[src/rtl/mips_ctrl_pkg.sv]
// Package: mips_ctrl_pkg
// Shared constants for the multi-cycle MIPS main control FSM. It holds the
// opcode values, the state encodings (also visible on the debug state port),
// the alu_op codes consumed by ula_control, and the alu_src_b and pc_source
// mux select codes.
package mips_ctrl_pkg;

    // instruction[31:26]
    localparam logic [5:0] OP_RTYPE = 6'h00;
    localparam logic [5:0] OP_J     = 6'h02;
    localparam logic [5:0] OP_BEQ   = 6'h04;
    localparam logic [5:0] OP_ADDI  = 6'h08;
    localparam logic [5:0] OP_LW    = 6'h23;
    localparam logic [5:0] OP_SW    = 6'h2B;

    // alu_op codes for ula_control
    localparam logic [1:0] ALU_ADD   = 2'b00;
    localparam logic [1:0] ALU_SUB   = 2'b01;
    localparam logic [1:0] ALU_FUNCT = 2'b10;

    // alu_src_b selects
    localparam logic [1:0] SRCB_REG_B   = 2'b00;
    localparam logic [1:0] SRCB_FOUR    = 2'b01;
    localparam logic [1:0] SRCB_IMM     = 2'b10;
    localparam logic [1:0] SRCB_IMM_SH2 = 2'b11;

    // pc_source selects
    localparam logic [1:0] PCSRC_ALU    = 2'b00;
    localparam logic [1:0] PCSRC_ALUOUT = 2'b01;
    localparam logic [1:0] PCSRC_JUMP   = 2'b10;

    typedef enum logic [3:0] {
        StIdle    = 4'd0,
        StFetch   = 4'd1,
        StDecode  = 4'd2,
        StMemAddr = 4'd3,
        StMemRd   = 4'd4,
        StMemWb   = 4'd5,
        StMemWr   = 4'd6,
        StRExec   = 4'd7,
        StRWb     = 4'd8,
        StBranch  = 4'd9,
        StJump    = 4'd10,
        StAddiEx  = 4'd11,
        StAddiWb  = 4'd12
    } state_t;

endpackage

[src/rtl/mem_wait_timer.sv]
// Module: mem_wait_timer
// Counts the cycles a memory access has been stalled and flags when the
// stall has reached the timeout limit.
// Ports:
//   clock   in  1      rising-edge clock
//   reset   in  1      synchronous, active-high; clears the count
//   clear   in  1      restart the count (the FSM is changing state)
//   inc     in  1      one more stalled cycle in a wait state
//   expired out 1      count has reached TIMEOUT_CYCLES (never when it is 0)
module mem_wait_timer #(
    parameter int unsigned TIMEOUT_CYCLES = 15,
    parameter int unsigned CNT_W          = 4
) (
    input  logic clock,
    input  logic reset,
    input  logic clear,
    input  logic inc,
    output logic expired
);

    logic [CNT_W-1:0] count_q;

    always_ff @(posedge clock) begin
        if (reset || clear) begin
            count_q <= '0;
        end else if (inc) begin
            count_q <= count_q + 1'b1;
        end
    end

    // TIMEOUT_CYCLES == 0 disables the abort entirely; the count may then wrap harmlessly.
    assign expired = (TIMEOUT_CYCLES != 0) && (count_q == CNT_W'(TIMEOUT_CYCLES));

endmodule

[src/rtl/mips_multicycle_control.sv]
// Module: mips_multicycle_control
// Main control FSM of the multi-cycle MIPS datapath. Sequences each
// instruction through fetch/decode/execute/memory/writeback, drives the
// datapath mux selects, write enables and the alu_op code for ula_control,
// stalls on mem_ready and aborts to IDLE when a memory access times out.
// Configuration macro: ADDI_EN (defined: opcode 08 runs ADDI_EX/ADDI_WB;
// undefined: opcode 08 is treated as illegal).
// Ports:
//   clock, reset              clock and synchronous active-high reset
//   opcode[5:0]               instruction[31:26] from the IR
//   mem_ready                 memory completes the access this cycle
//   pc_write, pc_write_cond   PC load enables (unconditional / beq)
//   pc_source[1:0]            PC mux select
//   i_or_d                    memory address select (PC / ALUOut)
//   mem_read, mem_write       memory strobes
//   ir_write                  instruction register load
//   reg_dst, mem_to_reg       register file write address/data selects
//   reg_write                 register file write enable
//   alu_src_a, alu_src_b[1:0] ALU operand selects
//   alu_op[1:0]               to ula_control
//   instr_done                pulse in the last cycle of an instruction
//   illegal_op                pulse in DECODE for an unsupported opcode
//   mem_timeout               pulse on the abort cycle
//   state[3:0]                current state (debug)
module mips_multicycle_control
    import mips_ctrl_pkg::*;
#(
    parameter int unsigned TIMEOUT_CYCLES = 15,
    parameter int unsigned CNT_W          = 4
) (
    input  logic       clock,
    input  logic       reset,
    input  logic [5:0] opcode,
    input  logic       mem_ready,
    output logic       pc_write,
    output logic       pc_write_cond,
    output logic [1:0] pc_source,
    output logic       i_or_d,
    output logic       mem_read,
    output logic       mem_write,
    output logic       ir_write,
    output logic       reg_dst,
    output logic       mem_to_reg,
    output logic       reg_write,
    output logic       alu_src_a,
    output logic [1:0] alu_src_b,
    output logic [1:0] alu_op,
    output logic       instr_done,
    output logic       illegal_op,
    output logic       mem_timeout,
    output logic [3:0] state
);

    state_t state_q, state_d;
    logic   in_wait;
    logic   expired;
    logic   abort;
    logic   cnt_clear;
    logic   cnt_inc;

    always_ff @(posedge clock) begin
        if (reset) begin
            state_q <= StIdle;
        end else begin
            state_q <= state_d;
        end
    end

    assign in_wait   = (state_q == StFetch) || (state_q == StMemRd) || (state_q == StMemWr);
    // Ready wins over an expired count in the same cycle.
    assign abort     = in_wait && !mem_ready && expired;
    // Any state change restarts the count, so entering a wait state starts from 0.
    assign cnt_clear = (state_d != state_q);
    assign cnt_inc   = in_wait && !mem_ready;

    mem_wait_timer #(
        .TIMEOUT_CYCLES(TIMEOUT_CYCLES),
        .CNT_W         (CNT_W)
    ) u_mem_wait_timer (
        .clock  (clock),
        .reset  (reset),
        .clear  (cnt_clear),
        .inc    (cnt_inc),
        .expired(expired)
    );

    always_comb begin
        state_d       = state_q;
        pc_write      = 1'b0;
        pc_write_cond = 1'b0;
        pc_source     = PCSRC_ALU;
        i_or_d        = 1'b0;
        mem_read      = 1'b0;
        mem_write     = 1'b0;
        ir_write      = 1'b0;
        reg_dst       = 1'b0;
        mem_to_reg    = 1'b0;
        reg_write     = 1'b0;
        alu_src_a     = 1'b0;
        alu_src_b     = SRCB_REG_B;
        alu_op        = ALU_ADD;
        instr_done    = 1'b0;
        illegal_op    = 1'b0;
        mem_timeout   = 1'b0;

        unique case (state_q)
            StIdle: begin
                state_d = StFetch;
            end
            StFetch: begin
                // ALU computes PC+4 while the instruction is read.
                alu_src_b = SRCB_FOUR;
                if (mem_ready) begin
                    mem_read = 1'b1;
                    ir_write = 1'b1;
                    pc_write = 1'b1;
                    state_d  = StDecode;
                end else if (abort) begin
                    mem_timeout = 1'b1;
                    state_d     = StIdle;
                end else begin
                    mem_read = 1'b1;
                end
            end
            StDecode: begin
                // Branch target precomputed into ALUOut.
                alu_src_b = SRCB_IMM_SH2;
                case (opcode)
                    OP_RTYPE:     state_d = StRExec;
                    OP_LW, OP_SW: state_d = StMemAddr;
                    OP_BEQ:       state_d = StBranch;
                    OP_J:         state_d = StJump;
`ifdef ADDI_EN
                    OP_ADDI:      state_d = StAddiEx;
`endif
                    default: begin
                        illegal_op = 1'b1;
                        state_d    = StFetch;
                    end
                endcase
            end
            StMemAddr: begin
                alu_src_a = 1'b1;
                alu_src_b = SRCB_IMM;
                state_d   = (opcode == OP_SW) ? StMemWr : StMemRd;
            end
            StMemRd: begin
                i_or_d = 1'b1;
                if (mem_ready) begin
                    mem_read = 1'b1;
                    state_d  = StMemWb;
                end else if (abort) begin
                    mem_timeout = 1'b1;
                    state_d     = StIdle;
                end else begin
                    mem_read = 1'b1;
                end
            end
            StMemWr: begin
                i_or_d = 1'b1;
                if (mem_ready) begin
                    mem_write  = 1'b1;
                    instr_done = 1'b1;
                    state_d    = StFetch;
                end else if (abort) begin
                    mem_timeout = 1'b1;
                    state_d     = StIdle;
                end else begin
                    mem_write = 1'b1;
                end
            end
            StMemWb: begin
                reg_write  = 1'b1;
                mem_to_reg = 1'b1;
                instr_done = 1'b1;
                state_d    = StFetch;
            end
            StRExec: begin
                alu_src_a = 1'b1;
                alu_op    = ALU_FUNCT;
                state_d   = StRWb;
            end
            StRWb: begin
                reg_dst    = 1'b1;
                reg_write  = 1'b1;
                instr_done = 1'b1;
                state_d    = StFetch;
            end
            StBranch: begin
                alu_src_a     = 1'b1;
                alu_op        = ALU_SUB;
                pc_write_cond = 1'b1;
                pc_source     = PCSRC_ALUOUT;
                instr_done    = 1'b1;
                state_d       = StFetch;
            end
            StJump: begin
                pc_write   = 1'b1;
                pc_source  = PCSRC_JUMP;
                instr_done = 1'b1;
                state_d    = StFetch;
            end
`ifdef ADDI_EN
            StAddiEx: begin
                alu_src_a = 1'b1;
                alu_src_b = SRCB_IMM;
                state_d   = StAddiWb;
            end
            StAddiWb: begin
                reg_write  = 1'b1;
                instr_done = 1'b1;
                state_d    = StFetch;
            end
`endif
            default: begin
                state_d = StIdle;
            end
        endcase
    end

    assign state = state_q;

endmodule

[config.mk]
export PLATFORM = asap7
export DESIGN_NAME = mips_multicycle_control
export DESIGN_NICKNAME = d
export VERILOG_FILES = /design/src/rtl/mips_ctrl_pkg.sv /design/src/rtl/mem_wait_timer.sv /design/src/rtl/mips_multicycle_control.sv
export SDC_FILE = /design/constraint.sdc
export NUM_CORES = 1
export LEC_CHECK = 0
export BUFFER_PORTS_ARGS = -buffer_cell BUFx2_ASAP7_75t_R
export CAP_MARGIN = 5
export CORE_ASPECT_RATIO = 1.1
export CORE_MARGIN = 1
export CORE_UTILIZATION = 50
export CORNER = WC
export CTS_CLUSTER_SIZE = 12
export DETAILED_ROUTE_END_ITERATION = 7
export GPL_TIMING_DRIVEN = 0
export PLACE_DENSITY = 0.8
export SLEW_MARGIN = 20
export SYNTH_ARGS = -nofsm -noshare
export SYNTH_HDL_FRONTEND = slang
export SYNTH_SLANG_ARGS = --single-unit
[constraint.sdc]
# times in ps, capacitances in fF
create_clock -name clock -period 690 [get_ports clock]
set_input_delay 34.5 -clock clock [delete_from_list [all_inputs] [get_ports clock]]
set_output_delay 34.5 -clock clock [all_outputs]
set_load 2 [all_outputs]
==> Yosys cells after proc, flatten, opt, wreduce, memory -nomap -nowiden <==
Cells that the tools add are included.
{ "totals": {"word_cells": 65, "output_inout_bits": 23, "reg_bits": 8} }
{ "op_classes": {"muxes": 29, "eq_ne": 16, "n_addsub": 1, "n_reduce_logical": 17} }
{ "op_table": {"columns": ["cell", "n"], "rows": [
  ["$pmux 4 s7", 1],
  ["$mux 1", 17],
  ["$eq 4x3->1 const B", 4],
  ["$eq 4x4->1 const B", 4],
  ["$mux 4", 4],
  ["$pmux 4 s4", 1],
  ["$eq 6x6->1 const B", 2],
  ["$reduce_or 5->1", 2],
  ["$eq 4x2->1 const B", 2],
  ["$pmux 2 s2", 2],
  ["$reduce_or 2->1", 4],
  ["$eq 6x2->1 const B", 1],
  ["$eq 6x3->1 const B", 1],
  ["$logic_not 6->1", 1],
  ["$pmux 2 s3", 1],
  ["$reduce_or 3->1", 2],
  ["$add 4x1->4 const B", 1],
  ["$eq 4x1->1 const B", 1],
  ["$logic_not 4->1", 1],
  ["$ne 4x4->1", 1],
  ["$pmux 1 s2", 2],
  ["$reduce_or 4->1", 1],
  ["$logic_or 1x1->1", 3],
  ["$logic_and 1x1->1", 2],
  ["other kinds (2)", 2]
]} }

==> Logic depth before layout (Yosys ltp) <==
Gate-level depths: netlist of the first run.
{ "logic_depth": {"depth_word": 10, "mapped_depth": 7, "mapped_depth_nobuf": 6} }

==> Modules after synthesis <==
From an unflattened synthesis of the first run, not the netlist that was laid out.
{ "unflattened": {"hier_cells": 113, "area_unflattened_um2": 12.087} }
{ "by_module_without_submodules": {"columns": ["mod", "area_per_inst_um2", "instances", "seq_area_each_um2", "cells_each"], "rows": [
  ["mips_multicycle_control", 9.244, 1, 1.166, 92],
  ["mem_wait_timer", 2.843, 1, 1.166, 21]
]} }

==> Least setup slack after synthesis of the first run <==
OpenSTA, ideal clock, no wires.
{ "synth_path": {"kind": "reg2reg", "from": "register u_mem_wait_timer.count_q[0]", "to": "register u_mem_wait_timer.count_q[2]", "arrival_ps": 372.7, "path_slack_ps": 287.4, "path_stages_with_launch": 7, "path_buffers": 0, "setup_ps": 29.9, "period_less_slack_ps": 402.6, "path_cell_list": "DFFHQNx1 -> OR4x1 -> AND5x1 -> OA21x2 -> NOR2x1 -> AO21x2 -> AND4x2"} }
{ "synth_between": {"elab_chain_len": 7, "elab_cells_between_ends": 10} }
{ "synth_lines": {"columns": ["item", "line", "rtl"], "rows": [
  ["from (decl)", "mem_wait_timer.sv:21", "logic [CNT_W-1:0] count_q;"],
  ["from (signal assigned)", "mem_wait_timer.sv:27", "count_q <= count_q + 1'b1;"],
  ["$eq 4x4->1", "mem_wait_timer.sv:32", "assign expired = (TIMEOUT_CYCLES != 0) && (count_q == CNT_W'(TIMEOUT_CYCLES));"],
  ["$logic_and 1x1->1", "mips_multicycle_control.sv:71", "assign abort = in_wait && !mem_ready && expired;"],
  ["$mux 4", "mips_multicycle_control.sv:118, mips_multicycle_control.sv:152, mips_multicycle_control.sv:165", null],
  ["$mux 4, on equally long branches", "mips_multicycle_control.sv:113, mips_multicycle_control.sv:149, mips_multicycle_control.sv:161", null],
  ["$pmux 4 s7", "mips_multicycle_control.sv:106", "unique case (state_q)"],
  ["$ne 4x4->1", "mips_multicycle_control.sv:73", "assign cnt_clear = (state_d != state_q);"],
  ["$logic_or 1x1->1", "mem_wait_timer.sv:24", "if (reset || clear) begin"]
]} }
Parallel ways exist; a longest one is shown, timed or not.
A chain may end at the register's enable or synchronous reset.

==> Worst setup path in the final report of the first run <==
{ "layout_path": {"from": "register state_q[0], in the netlist state[0]", "to": "output mem_write"} }
{ "layout_between": {"elab_chain_len": 8, "elab_cells_between_ends": 10} }
{ "layout_lines": {"columns": ["item", "line", "rtl"], "rows": [
  ["from (decl)", "mips_multicycle_control.sv:54", "state_t state_q, state_d;"],
  ["from (signal assigned)", "mips_multicycle_control.sv:63", "state_q <= StIdle;"],
  ["from (signal assigned)", "mips_multicycle_control.sv:65", "state_q <= state_d;"],
  ["$eq 4x1->1 or $eq 4x3->1 (tied branches)", "mips_multicycle_control.sv:69", "assign in_wait = (state_q == StFetch) || (state_q == StMemRd) || (state_q == StMemWr);"],
  ["$logic_or 1x1->1 (2 in a row)", "mips_multicycle_control.sv:69", null],
  ["$logic_and 1x1->1 (2 in a row)", "mips_multicycle_control.sv:71", null],
  ["$mux 1", "mips_multicycle_control.sv:165", "end else if (abort) begin"],
  ["$mux 1", null, null],
  ["$mux 1 *", "mips_multicycle_control.sv:106", null],
  ["to (decl)", "mips_multicycle_control.sv:40", "output logic mem_write,"]
]} }
Every way passes the cells marked *; elsewhere a longest branch is shown, timed or not.

==> results.toml, run 1 <==
[route]
drc = 0
routedWlPerCell_um = 1.53
viasPerCell = 6.43
ant_nets = 0
vias = 1157
wl_um = 275
first_pass_iters = 2
drt_iter0_drc = 35

[sta]
worst-slew-pin-transition_ps = 82.5
fmax_mhz = 2160
tns_ps = 0
period_share_pct = 67.2
slew_headroom_pct = 74.2
maxSlewViolCount = 0
rsz0062_at_grt = "no"
min_period_ps = 463
finalHoldViolations = 0
fin_skew_ps = 3.50
setup_violations = 0

[clock_tree]
cts_made_buffers = 3
cts_resized = 0
htree_levels = 1
cts_setup_buffers = 0
cts_hold_buffers = 0
path_clk_slew_ps = 22
clock_sinks = 8
cts_tree = "built"
clk_path_buf_depth = 2
clock_latency_ps = 55
clockRootBuffer = "BUFx2"

[logic_synthesis]
postSynthCellCount = 110
synth.yosys.seq_area_share_pct = 19.7
synth-main-ff-cell = "DFFHQNx1"
syn_area_um2 = 11.9
syn_area_per_cell_um2 = 0.108
synth.distinct_cells = 27
yosys_warnings = 1
ys_ff_latch = 8
synth-async-reset-ratio_pct = 0
syn-num-nets = 119

[critical_path]
end_kind = "primary output"
regToRegEndpoint = "u_mem_wait_timer.count_q[2]$_SDFFE_PP0P_"
r2r_cells = 6
endpoint = "mem_write"
setup.worst_path.start = "state[0]$_SDFF_PP0_"
required_ps = 656
crit_type = "flip-flop to primary output"
cp-start-kind = "flip-flop"
cp_data_arrival_time_ps = 429
ff2ff_setup_slack_ps = 272
rr_startpoint = "state[1]$_SDFF_PP0_"
critPathMaxFanout = 10

[layout]
fin_util_pct = 69.0
final_cell_mix = "BUFx2, NOR2x1, INVx1"
area_growth_syn_to_layout_pct = 29.7
layout.cells.most_common = "BUFx2"
n_antenna_cell = 0
final_nets = 155
drive_gt1_share_pct = 54.2

[run_status]
status = "completed"

[floorplan]
die-area_um2 = 47.2
die_y_um = 7.11
die_w_um = 6.65
ioPinCount = 32
start_util_pct = 53.2
core_area_um2 = 22.3
rows = 18

[power_and_ir_drop]
p_leak_nw = 225
vdd_ir_drop_max_v = 0.000646
power_density_nw_per_um2 = 2010

[global_routing]
grt_pass1_vias = 1056
grt_use_m4_pct = 3.03
track_usage_pct = 7.49
grt.busiest_layer = "M3"
grt_max_degree = 11
grt_pass1_wl_um = 456
m3_usage_pct = 16.6
use_m2_pct = 14.1
overflow = 0

[flow_run]
cap_violations = 0

[placement]
portBuffers = 31
dpl.hpwl_um = 228
gp_congestion = 0.504

[worst_hold_path]
worstHoldPathType = "input pin to flip-flop"
layer usage:
layer  vias to the layer above  routed length, um
M1                         450                  -
M2                         600                 91
M3                          88                143
M4                          19                 29
M5                           0                 11
M6                           0                  0
M7                           -                  0
per-stage QoR:
step           worst slack, ps  std cells  power [mW]  hold WS, ps  instance area (um^2)
2_1_floorplan              287        110      0.0212         29.5                  11.9
3_3_place_gp               270        177      0.0243         70.9                  15.2
3_5_place_dp               267        177      0.0244         71.3                  15.2
4_1_cts                    226        180      0.0309         11.3                  15.4
5_1_grt                    209        180      0.0318         11.2                  15.4
6_report                   227        180      0.0310         11.0                  15.4
state kept, by name, indices dropped and copies added (netlist names):
name,cells
u_mem_wait_timer.count_q,4
state,4
layout make-up:
cell class | instances | area [um^2]
plain buffers | 8 | 0.583
multi-input cells | 82 | 8.38
clock buffers | 3 | 0.219
flip-flops and latches | 8 | 2.33
repair buffers | 31 | 2.26
inverters | 12 | 0.569
well taps | 36 | 1.05
fillers | 129 | 6.91
worst max-delay path, cell delays in order (launching register included):
cell and delay, ps:
DFFHQNx1 98, BUFx2 65, NOR2x1 36, OAI21x1 39, NOR2x1 28, OR4x1 62
INVx1 15, BUFx2 31
how the worst min path moves through the flow:
| stage | startpoint | end | slack [ps] | depth (start not counted) |
|---|---|---|---|---|
| after floorplan | reset | state[3]$_SDFF_PP0_ | 29 | 1 |
| after global placement | reset | state[0]$_SDFF_PP0_ | 71 | 2 |
| after detailed placement | reset | state[0]$_SDFF_PP0_ | 71 | 2 |
| after CTS | reset | state[0]$_SDFF_PP0_ | 11 | 2 |
| after global routing | reset | state[0]$_SDFF_PP0_ | 11 | 2 |
| final | reset | state[0]$_SDFF_PP0_ | 11 | 2 |
logic make-up (layout without fill, tap and decap cells):
family | Yosys count | after routing | share of synthesized area [%]
xor gates and xnor gates | 6 | 6 | 8.11
AOI/OAI and AO/OA | 22 | 22 | 19.2
and+or+nand+nor | 54 | 54 | 43.4
buffers and inverters | 20 | 54 | 9.71
DFF | 8 | 8 | 19.7
Yosys cell counts, types with 3 or more instances:
| library cell | number | area (um^2) |
|---|---|---|
| BUFx2 | 8 | 0.583 |
| OA21x2 | 7 | 0.714 |
| AND3x2 | 3 | 0.306 |
| XOR2x2 | 3 | 0.481 |
| AND3x1 | 8 | 0.700 |
| XNOR2x2 | 3 | 0.481 |
| AO21x1 | 8 | 0.700 |
| INVx2 | 3 | 0.175 |
| DFFHQNx1 | 8 | 2.33 |
| OR3x1 | 4 | 0.350 |
| NOR2x1 | 11 | 0.962 |
| OR2x2 | 3 | 0.262 |
| AND4x2 | 3 | 0.350 |
| NAND2x1 | 3 | 0.262 |
| AND2x2 | 7 | 0.612 |
| OR4x1 | 5 | 0.510 |
| INVx1 | 9 | 0.394 |
where the power goes:
| group | internal (mW) | switching, mW |
|---|---|---|
| Combinational | 0.00594 | 0.00607 |
| Sequential | 0.0114 | 0.000495 |
| Clock | 0.00345 | 0.00341 |
Power figures use the tool's default switching activity.
==> run 2: changes to the inputs <==
- CORE_UTILIZATION: 50 -> 46
- PLACE_DENSITY: 0.8 -> 0.77
- clock period: 690 -> 420 ps (I/O delays scaled with it)
==> run 2 against run 1 <==
Net effect:
- global-route usage fell by 0.75 points
- critical path depth did not move
- power rose by 72%
- first-iteration DRC count fell by 51%
- register-to-register slack got worse by 260 ps
- sequential share of layout area fell by 0.97 points
- largest power group unchanged
==> results.toml, run 2 (synthesis gave the netlist of run 1 again) <==
[power_and_ir_drop]
p_clk_share_pct = 21.3
seq_power_share_pct = 36.5
p_leak_nw = 244
vdd_ir_drop_max_v = 0.00118
power_density_nw_per_um2 = 3240
power_mw = 0.0532
p_comb_share_pct = 42.2
sw_frac_of_total_pct = 32.2
intPower_mw = 0.0359
power.switching_mw = 0.0171

[route]
m2_length_um = 102
wl_m3_um = 135
viasPerCell = 6.03
ant_nets = 0
wl_m4_um = 25
drc = 0
first_pass_iters = 2
vias = 1169
wl_um = 279
drt_iter0_drc = 17
routedWlPerCell_um = 1.44

[clock_tree]
path_clk_slew_ps = 23
clock_latency_ps = 55
htree_levels = 1
clk_path_buf_depth = 2
cts_made_buffers = 3
clock_sinks = 8
clockRootBuffer = "BUFx2"
cts_tree = "built"

[layout]
n_antenna_cell = 0
drive_gt1_share_pct = 58.3
final_nets = 167
instances_no_fill = 194
fillers = 149
layout.cells.most_common = "BUFx2"
stdcell_area_um2 = 16.4
final_cell_mix = "BUFx2, NOR2x1"
area_growth_syn_to_layout_pct = 38.6
fin_util_pct = 66.7

[flow_run]
cap_violations = 0

[sta]
slew_headroom_pct = 76.7
fin_skew_ps = 2.66
worst-slew-pin-transition_ps = 74.7
setup_violations = 0
min_period_ps = 409
period_share_pct = 97.4
fmax_mhz = 2440
finalHoldViolations = 0
maxSlewViolCount = 0

[critical_path]
required_ps = 459
setup.worst_path.start = "state[0]$_SDFF_PP0_"
end_kind = "flip-flop"
cp-start-kind = "flip-flop"
critPathMaxStageDelay_ps = 101
rr_startpoint = "state[0]$_SDFF_PP0_"
path_cells = "BUFx6f -> NOR2x1 -> OAI21x1 -> BUFx2 -> OR4x1 -> XOR2x2 -> AND3x2"
critPathMaxFanout = 4
cp_data_arrival_time_ps = 448
slowest_stage = "DFFHQNx1"
crit_type = "flip-flop to flip-flop"

[placement]
dpl.hpwl_um = 216
portBuffers = 31
place_area_um2 = 15.2
placed_cells = 179
gp_congestion = 0.499

[worst_hold_path]
worstHoldPathType = "input pin to flip-flop"
min_from = "reset"

[floorplan]
die_y_um = 7.33
die-area_um2 = 50.1
rows = 19
die_w_um = 6.84
start_util_pct = 48.1
core_area_um2 = 24.7
ioPinCount = 32

[run_status]
status = "completed"

[global_routing]
grt_pass1_vias = 1090
grt_max_degree = 11
grt_pass1_wl_um = 447
overflow = 0
track_usage_pct = 6.74
## run 2: cell types whose count changed in the layout (fill, tap and decap cells not counted)
| cell | delta |
|---|---|
| INVx1 | -1 |
| BUFx6f | +1 |
| INVx2 | +1 |
| BUFx3 | +2 |
| BUFx2 | +9 |
## run 2: area by class of cell
| class | count | area [um^2] | area share [%] |
|---|---|---|---|
| timing repair buffer | 43 | 3.15 | 19.1 |
| buffer | 8 | 0.671 | 4.08 |
| multi-input combinational | 82 | 8.38 | 51.0 |
| inverter | 12 | 0.583 | 3.55 |
| tap | 38 | 1.11 | 6.74 |
| clock buffer | 3 | 0.219 | 1.33 |
| sequential | 8 | 2.33 | 14.2 |
## run 2: repair_timing
action,in CTS,in global routing
pin swaps,3,1
hold buffers,1,0
setup endpoints to repair,2,4
hold endpoints to repair,2,0
resized for setup,2,2
setup buffers,5,6
## run 2: metal layers
layer  track usage (%)  share of wire (%)  vias up
M1                   -                  -      474
M2                13.5                 37      591
M3                14.3                 48       86
M4                2.33                9.0       18
M5                2.64                5.7        0
M6                   0                  0        0
M7                   0                  0        -
## run 2: through the flow
step	worst slack, ps	setup TNS (ps)	hold slack (ps)
2_1_floorplan	17.4	0	16.0
4_1_cts	1.42	0	19.2
3_3_place_gp	0.0646	0	57.5
5_1_grt	-1.81	-2.17	20.7
6_report	10.9	0	19.5
3_5_place_dp	-4.14	-4.14	58.1
## run 2: final timing paths
| check | slack, ps | end | depth (start not counted) |
|---|---|---|---|
| worst max register to register | 11 | u_mem_wait_timer.count_q[3]$_SDFFE_PP0P_ | 7 |
| worst max-delay path | 11 | u_mem_wait_timer.count_q[3]$_SDFFE_PP0P_ | 7 |
| worst min-delay path | 20 | state[3]$_SDFF_PP0_ | 3 |
| worst min register to register | 128 | u_mem_wait_timer.count_q[2]$_SDFFE_PP0P_ | 3 |
## run 2: power groups by stage
stage / combinational, mW / clock [mW] / sequential, mW
final: 0.0224 / 0.0113 / 0.0195
after global routing: 0.0234 / 0.0119 / 0.0195
after CTS: 0.0213 / 0.0114 / 0.0194
after detailed placement: 0.0199 / 0 / 0.0200
after global placement: 0.0198 / 0 / 0.0200
after floorplan: 0.0147 / 0 / 0.0199
## run 2: worst max-delay path: cells and delay by family (launching register included)
| family | cells | cell delay [ps] |
|---|---|---|
| simple gates | 3 | 133 |
| xor+xnor | 1 | 55 |
| flops | 1 | 101 |
| compound gates | 1 | 23 |
| buf+inv | 2 | 80 |
==> run 3: changes to the inputs <==
- SYNTH_HIERARCHICAL: not set -> 1
- SYNTH_MINIMUM_KEEP_SIZE: not set -> 0
==> run 3 against run 2 <==
Net effect:
- the run now ends with setup timing unresolved
- register-to-register slack lost 40 ps
- clock skew up 1.1 ps
- sequential power is 3% lower
- worst setup slack worse by 40 ps
- power shrank 5.1%
- first-iteration DRC count grew 35%
- combinational power decreased by 9%
- global-route usage up 0.084 points
- critical endpoint is now u_mem_wait_timer/count_q[0]$_SDFFE_PP0P_
- sequential cell count stayed put
==> results.toml, run 3 <==
[run_status]
status = "complete, but fails checks"
violations = "setup timing"

[placement]
portBuffers = 30
gp_congestion = 0.495
dpl.hpwl_um = 211
place_area_um2 = 15.4

[clock_tree]
clk_path_buf_depth = 2
cts_made_buffers = 3
cts_tree = "built"
clock_latency_ps = 55
htree_levels = 1
clockRootBuffer = "BUFx2"
path_clk_slew_ps = 23
clock_sinks = 8

[critical_path]
rr_startpoint = "u_mem_wait_timer/count_q[1]$_SDFFE_PP0P_"
cp_data_arrival_time_ps = 489
required_ps = 460
setup.worst_path.start = "u_mem_wait_timer/count_q[1]$_SDFFE_PP0P_"
slowest_stage = "DFFHQNx1"
critPathMaxStageDelay_ps = 83
end_kind = "flip-flop"
crit_type = "flip-flop to flip-flop"
cp-start-kind = "flip-flop"
path_cells = "OR3x1 -> NOR2x1 -> INVx1 -> AND3x1 -> AO221x2 -> OR3x1 -> AO21x2 -> NOR2x2 -> OA21x2 -> OA21x2"
critPathMaxFanout = 4

[layout]
layout.cells.most_common = "BUFx2"
area_growth_syn_to_layout_pct = 34.3
final_nets = 164
multi_input_area_um2 = 8.03
fin_util_pct = 65.1
n_antenna_cell = 0
drive_gt1_share_pct = 58.2
final_cell_mix = "BUFx2, AND2x2, INVx1"
seqCellArea_um2 = 2.33
stdcell_area_um2 = 16.2
fillers = 156

[logic_synthesis]
postSynthCellCount = 113
synth-main-ff-cell = "DFFHQNx1"
ys_ff_latch = 8
synth_top_cell_area_share_pct = 19.3
synth.distinct_cells = 28
yosysTopAreaCell = "DFFHQNx1"
synth_common_cells = "AND2x2, BUFx2, INVx1, AND3x1, DFFHQNx1"
syn_area_per_cell_um2 = 0.107
syn-num-nets = 122
synth-async-reset-ratio_pct = 0
synth_area_leaders = "DFFHQNx1, AND2x2, AND3x1, OAI21x1, BUFx2"
yosys_warnings = 33
syn_area_um2 = 12.1
synth.yosys.seq_area_share_pct = 19.3
synth.most_common_cell = "AND2x2"

[global_routing]
overflow = 0
grt_pass1_vias = 1084
track_usage_pct = 6.82
grt_pass1_wl_um = 453
grt_max_degree = 11

[power_and_ir_drop]
intPower_mw = 0.0341
sw_frac_of_total_pct = 32.0
power_density_nw_per_um2 = 3110
power.switching_mw = 0.0162
vdd_ir_drop_max_v = 0.00241
p_leak_nw = 254
p_clk_share_pct = 22.1
seq_power_share_pct = 37.5
p_comb_share_pct = 40.3

[floorplan]
die_y_um = 7.38
rows = 19
ioPinCount = 32
start_util_pct = 48.5
die_w_um = 6.89
die-area_um2 = 50.8
core_area_um2 = 24.9

[sta]
slew_headroom_pct = 74.0
holdWs_ps = 10.3
finalHoldViolations = 0
min_period_ps = 449
maxSlewViolCount = 0
fin_skew_ps = 3.71
worst-slew-pin-transition_ps = 83.1
setup_ws_ps = -29.2
setup_violations = 4
fmax_mhz = 2230
period_share_pct = 107
rsz0062_at_grt = "yes"

[route]
first_pass_iters = 4
vias = 1127
ant_nets = 0
routedWlPerCell_um = 1.40
drt_iter0_drc = 23
wl_um = 268
viasPerCell = 5.90
drc = 0

[worst_hold_path]
min_from = "reset"
worstHoldPathType = "input pin to flip-flop"

[flow_run]
cap_violations = 0
[run 3: changes by cell type after synthesis, sizes merged, moves of 3 or more]
cell   previous run  this run
NOR2             11         6
AND2              7        11
XOR2              3         0
BUF               8        14
OAI21             2         6
OA211             2         5
[run 3: worst paths after layout]
| kind | endpoint | slack [ps] | depth (start not counted) |
|---|---|---|---|
| max | u_mem_wait_timer/count_q[0]$_SDFFE_PP0P_ | -29 | 10 |
| min | state[1]$_SDFF_PP0_ | 10 | 3 |
| max reg2reg | u_mem_wait_timer/count_q[0]$_SDFFE_PP0P_ | -29 | 10 |
| min reg2reg | u_mem_wait_timer/count_q[3]$_SDFFE_PP0P_ | 110 | 2 |
[run 3: stage by stage]
stage / setup WS [ps] / total power, mW / cells / setup TNS (ps)
floorplan: -66.4 / 0.0344 / 113 / -242
global placement: -88.3 / 0.0387 / 181 / -327
detailed placement: -95.3 / 0.0389 / 181 / -356
CTS: -30.1 / 0.0505 / 192 / -65.3
global route: -42.3 / 0.0525 / 191 / -122
finish: -29.2 / 0.0505 / 191 / -72.0
[run 3: power groups by stage]
stage / Sequential, mW / Combinational [mW] / Clock [mW]
detailed placement: 0.0196 / 0.0193 / 0
finish: 0.0190 / 0.0204 / 0.0112
floorplan: 0.0196 / 0.0148 / 0
global placement: 0.0196 / 0.0191 / 0
global route: 0.0190 / 0.0214 / 0.0121
CTS: 0.0189 / 0.0202 / 0.0114
[run 3: logic make-up after synthesis]
| group | Yosys count | share of synthesized area [%] |
|---|---|---|
| DFF | 8 | 19.3 |
| xor gates and xnor gates | 1 | 1.33 |
| AOI/OAI and AO/OA | 29 | 26.9 |
| buffers and inverters | 26 | 14.7 |
| and+or+nand+nor | 49 | 37.8 |
[run 3: layout make-up]
class / count / area share (%)
multi-input combinational: 79 / 49.5
timing repair buffer: 40 / 18.7
sequential: 8 / 14.4
tap: 38 / 6.83
buffer: 11 / 5.66
inverter: 12 / 3.59
clock buffer: 3 / 1.35
[run 3: timing repair]
item / in CTS / in global routing
setup endpoints to repair: 4 / 6
resized for setup: 1 / 5
hold buffers: 1 / 0
setup buffers: 9 / 0
pin swaps: 6 / 5
hold endpoints to repair: 1 / 0
cloned: 0 / 0
[run 3: worst max-delay path, delay by kind of cell (launching register included)]
family / cells / cell delay [ps]
AO/OA/AOI/OAI: 4 / 159
buffers and inverters: 1 / 17
AND/OR/NAND/NOR: 5 / 174
flip-flops: 1 / 83
[run 3: per-layer routing]
| layer | GRT usage [%] | vias up | wire, um |
|---|---|---|---|
| M7 | 0 | - | 0 |
| M6 | 0 | 0 | 0 |
| M5 | 2.11 | 0 | 11 |
| M4 | 2.23 | 17 | 20 |
| M3 | 14.8 | 67 | 136 |
| M2 | 14.0 | 578 | 101 |
| M1 | - | 465 | - |
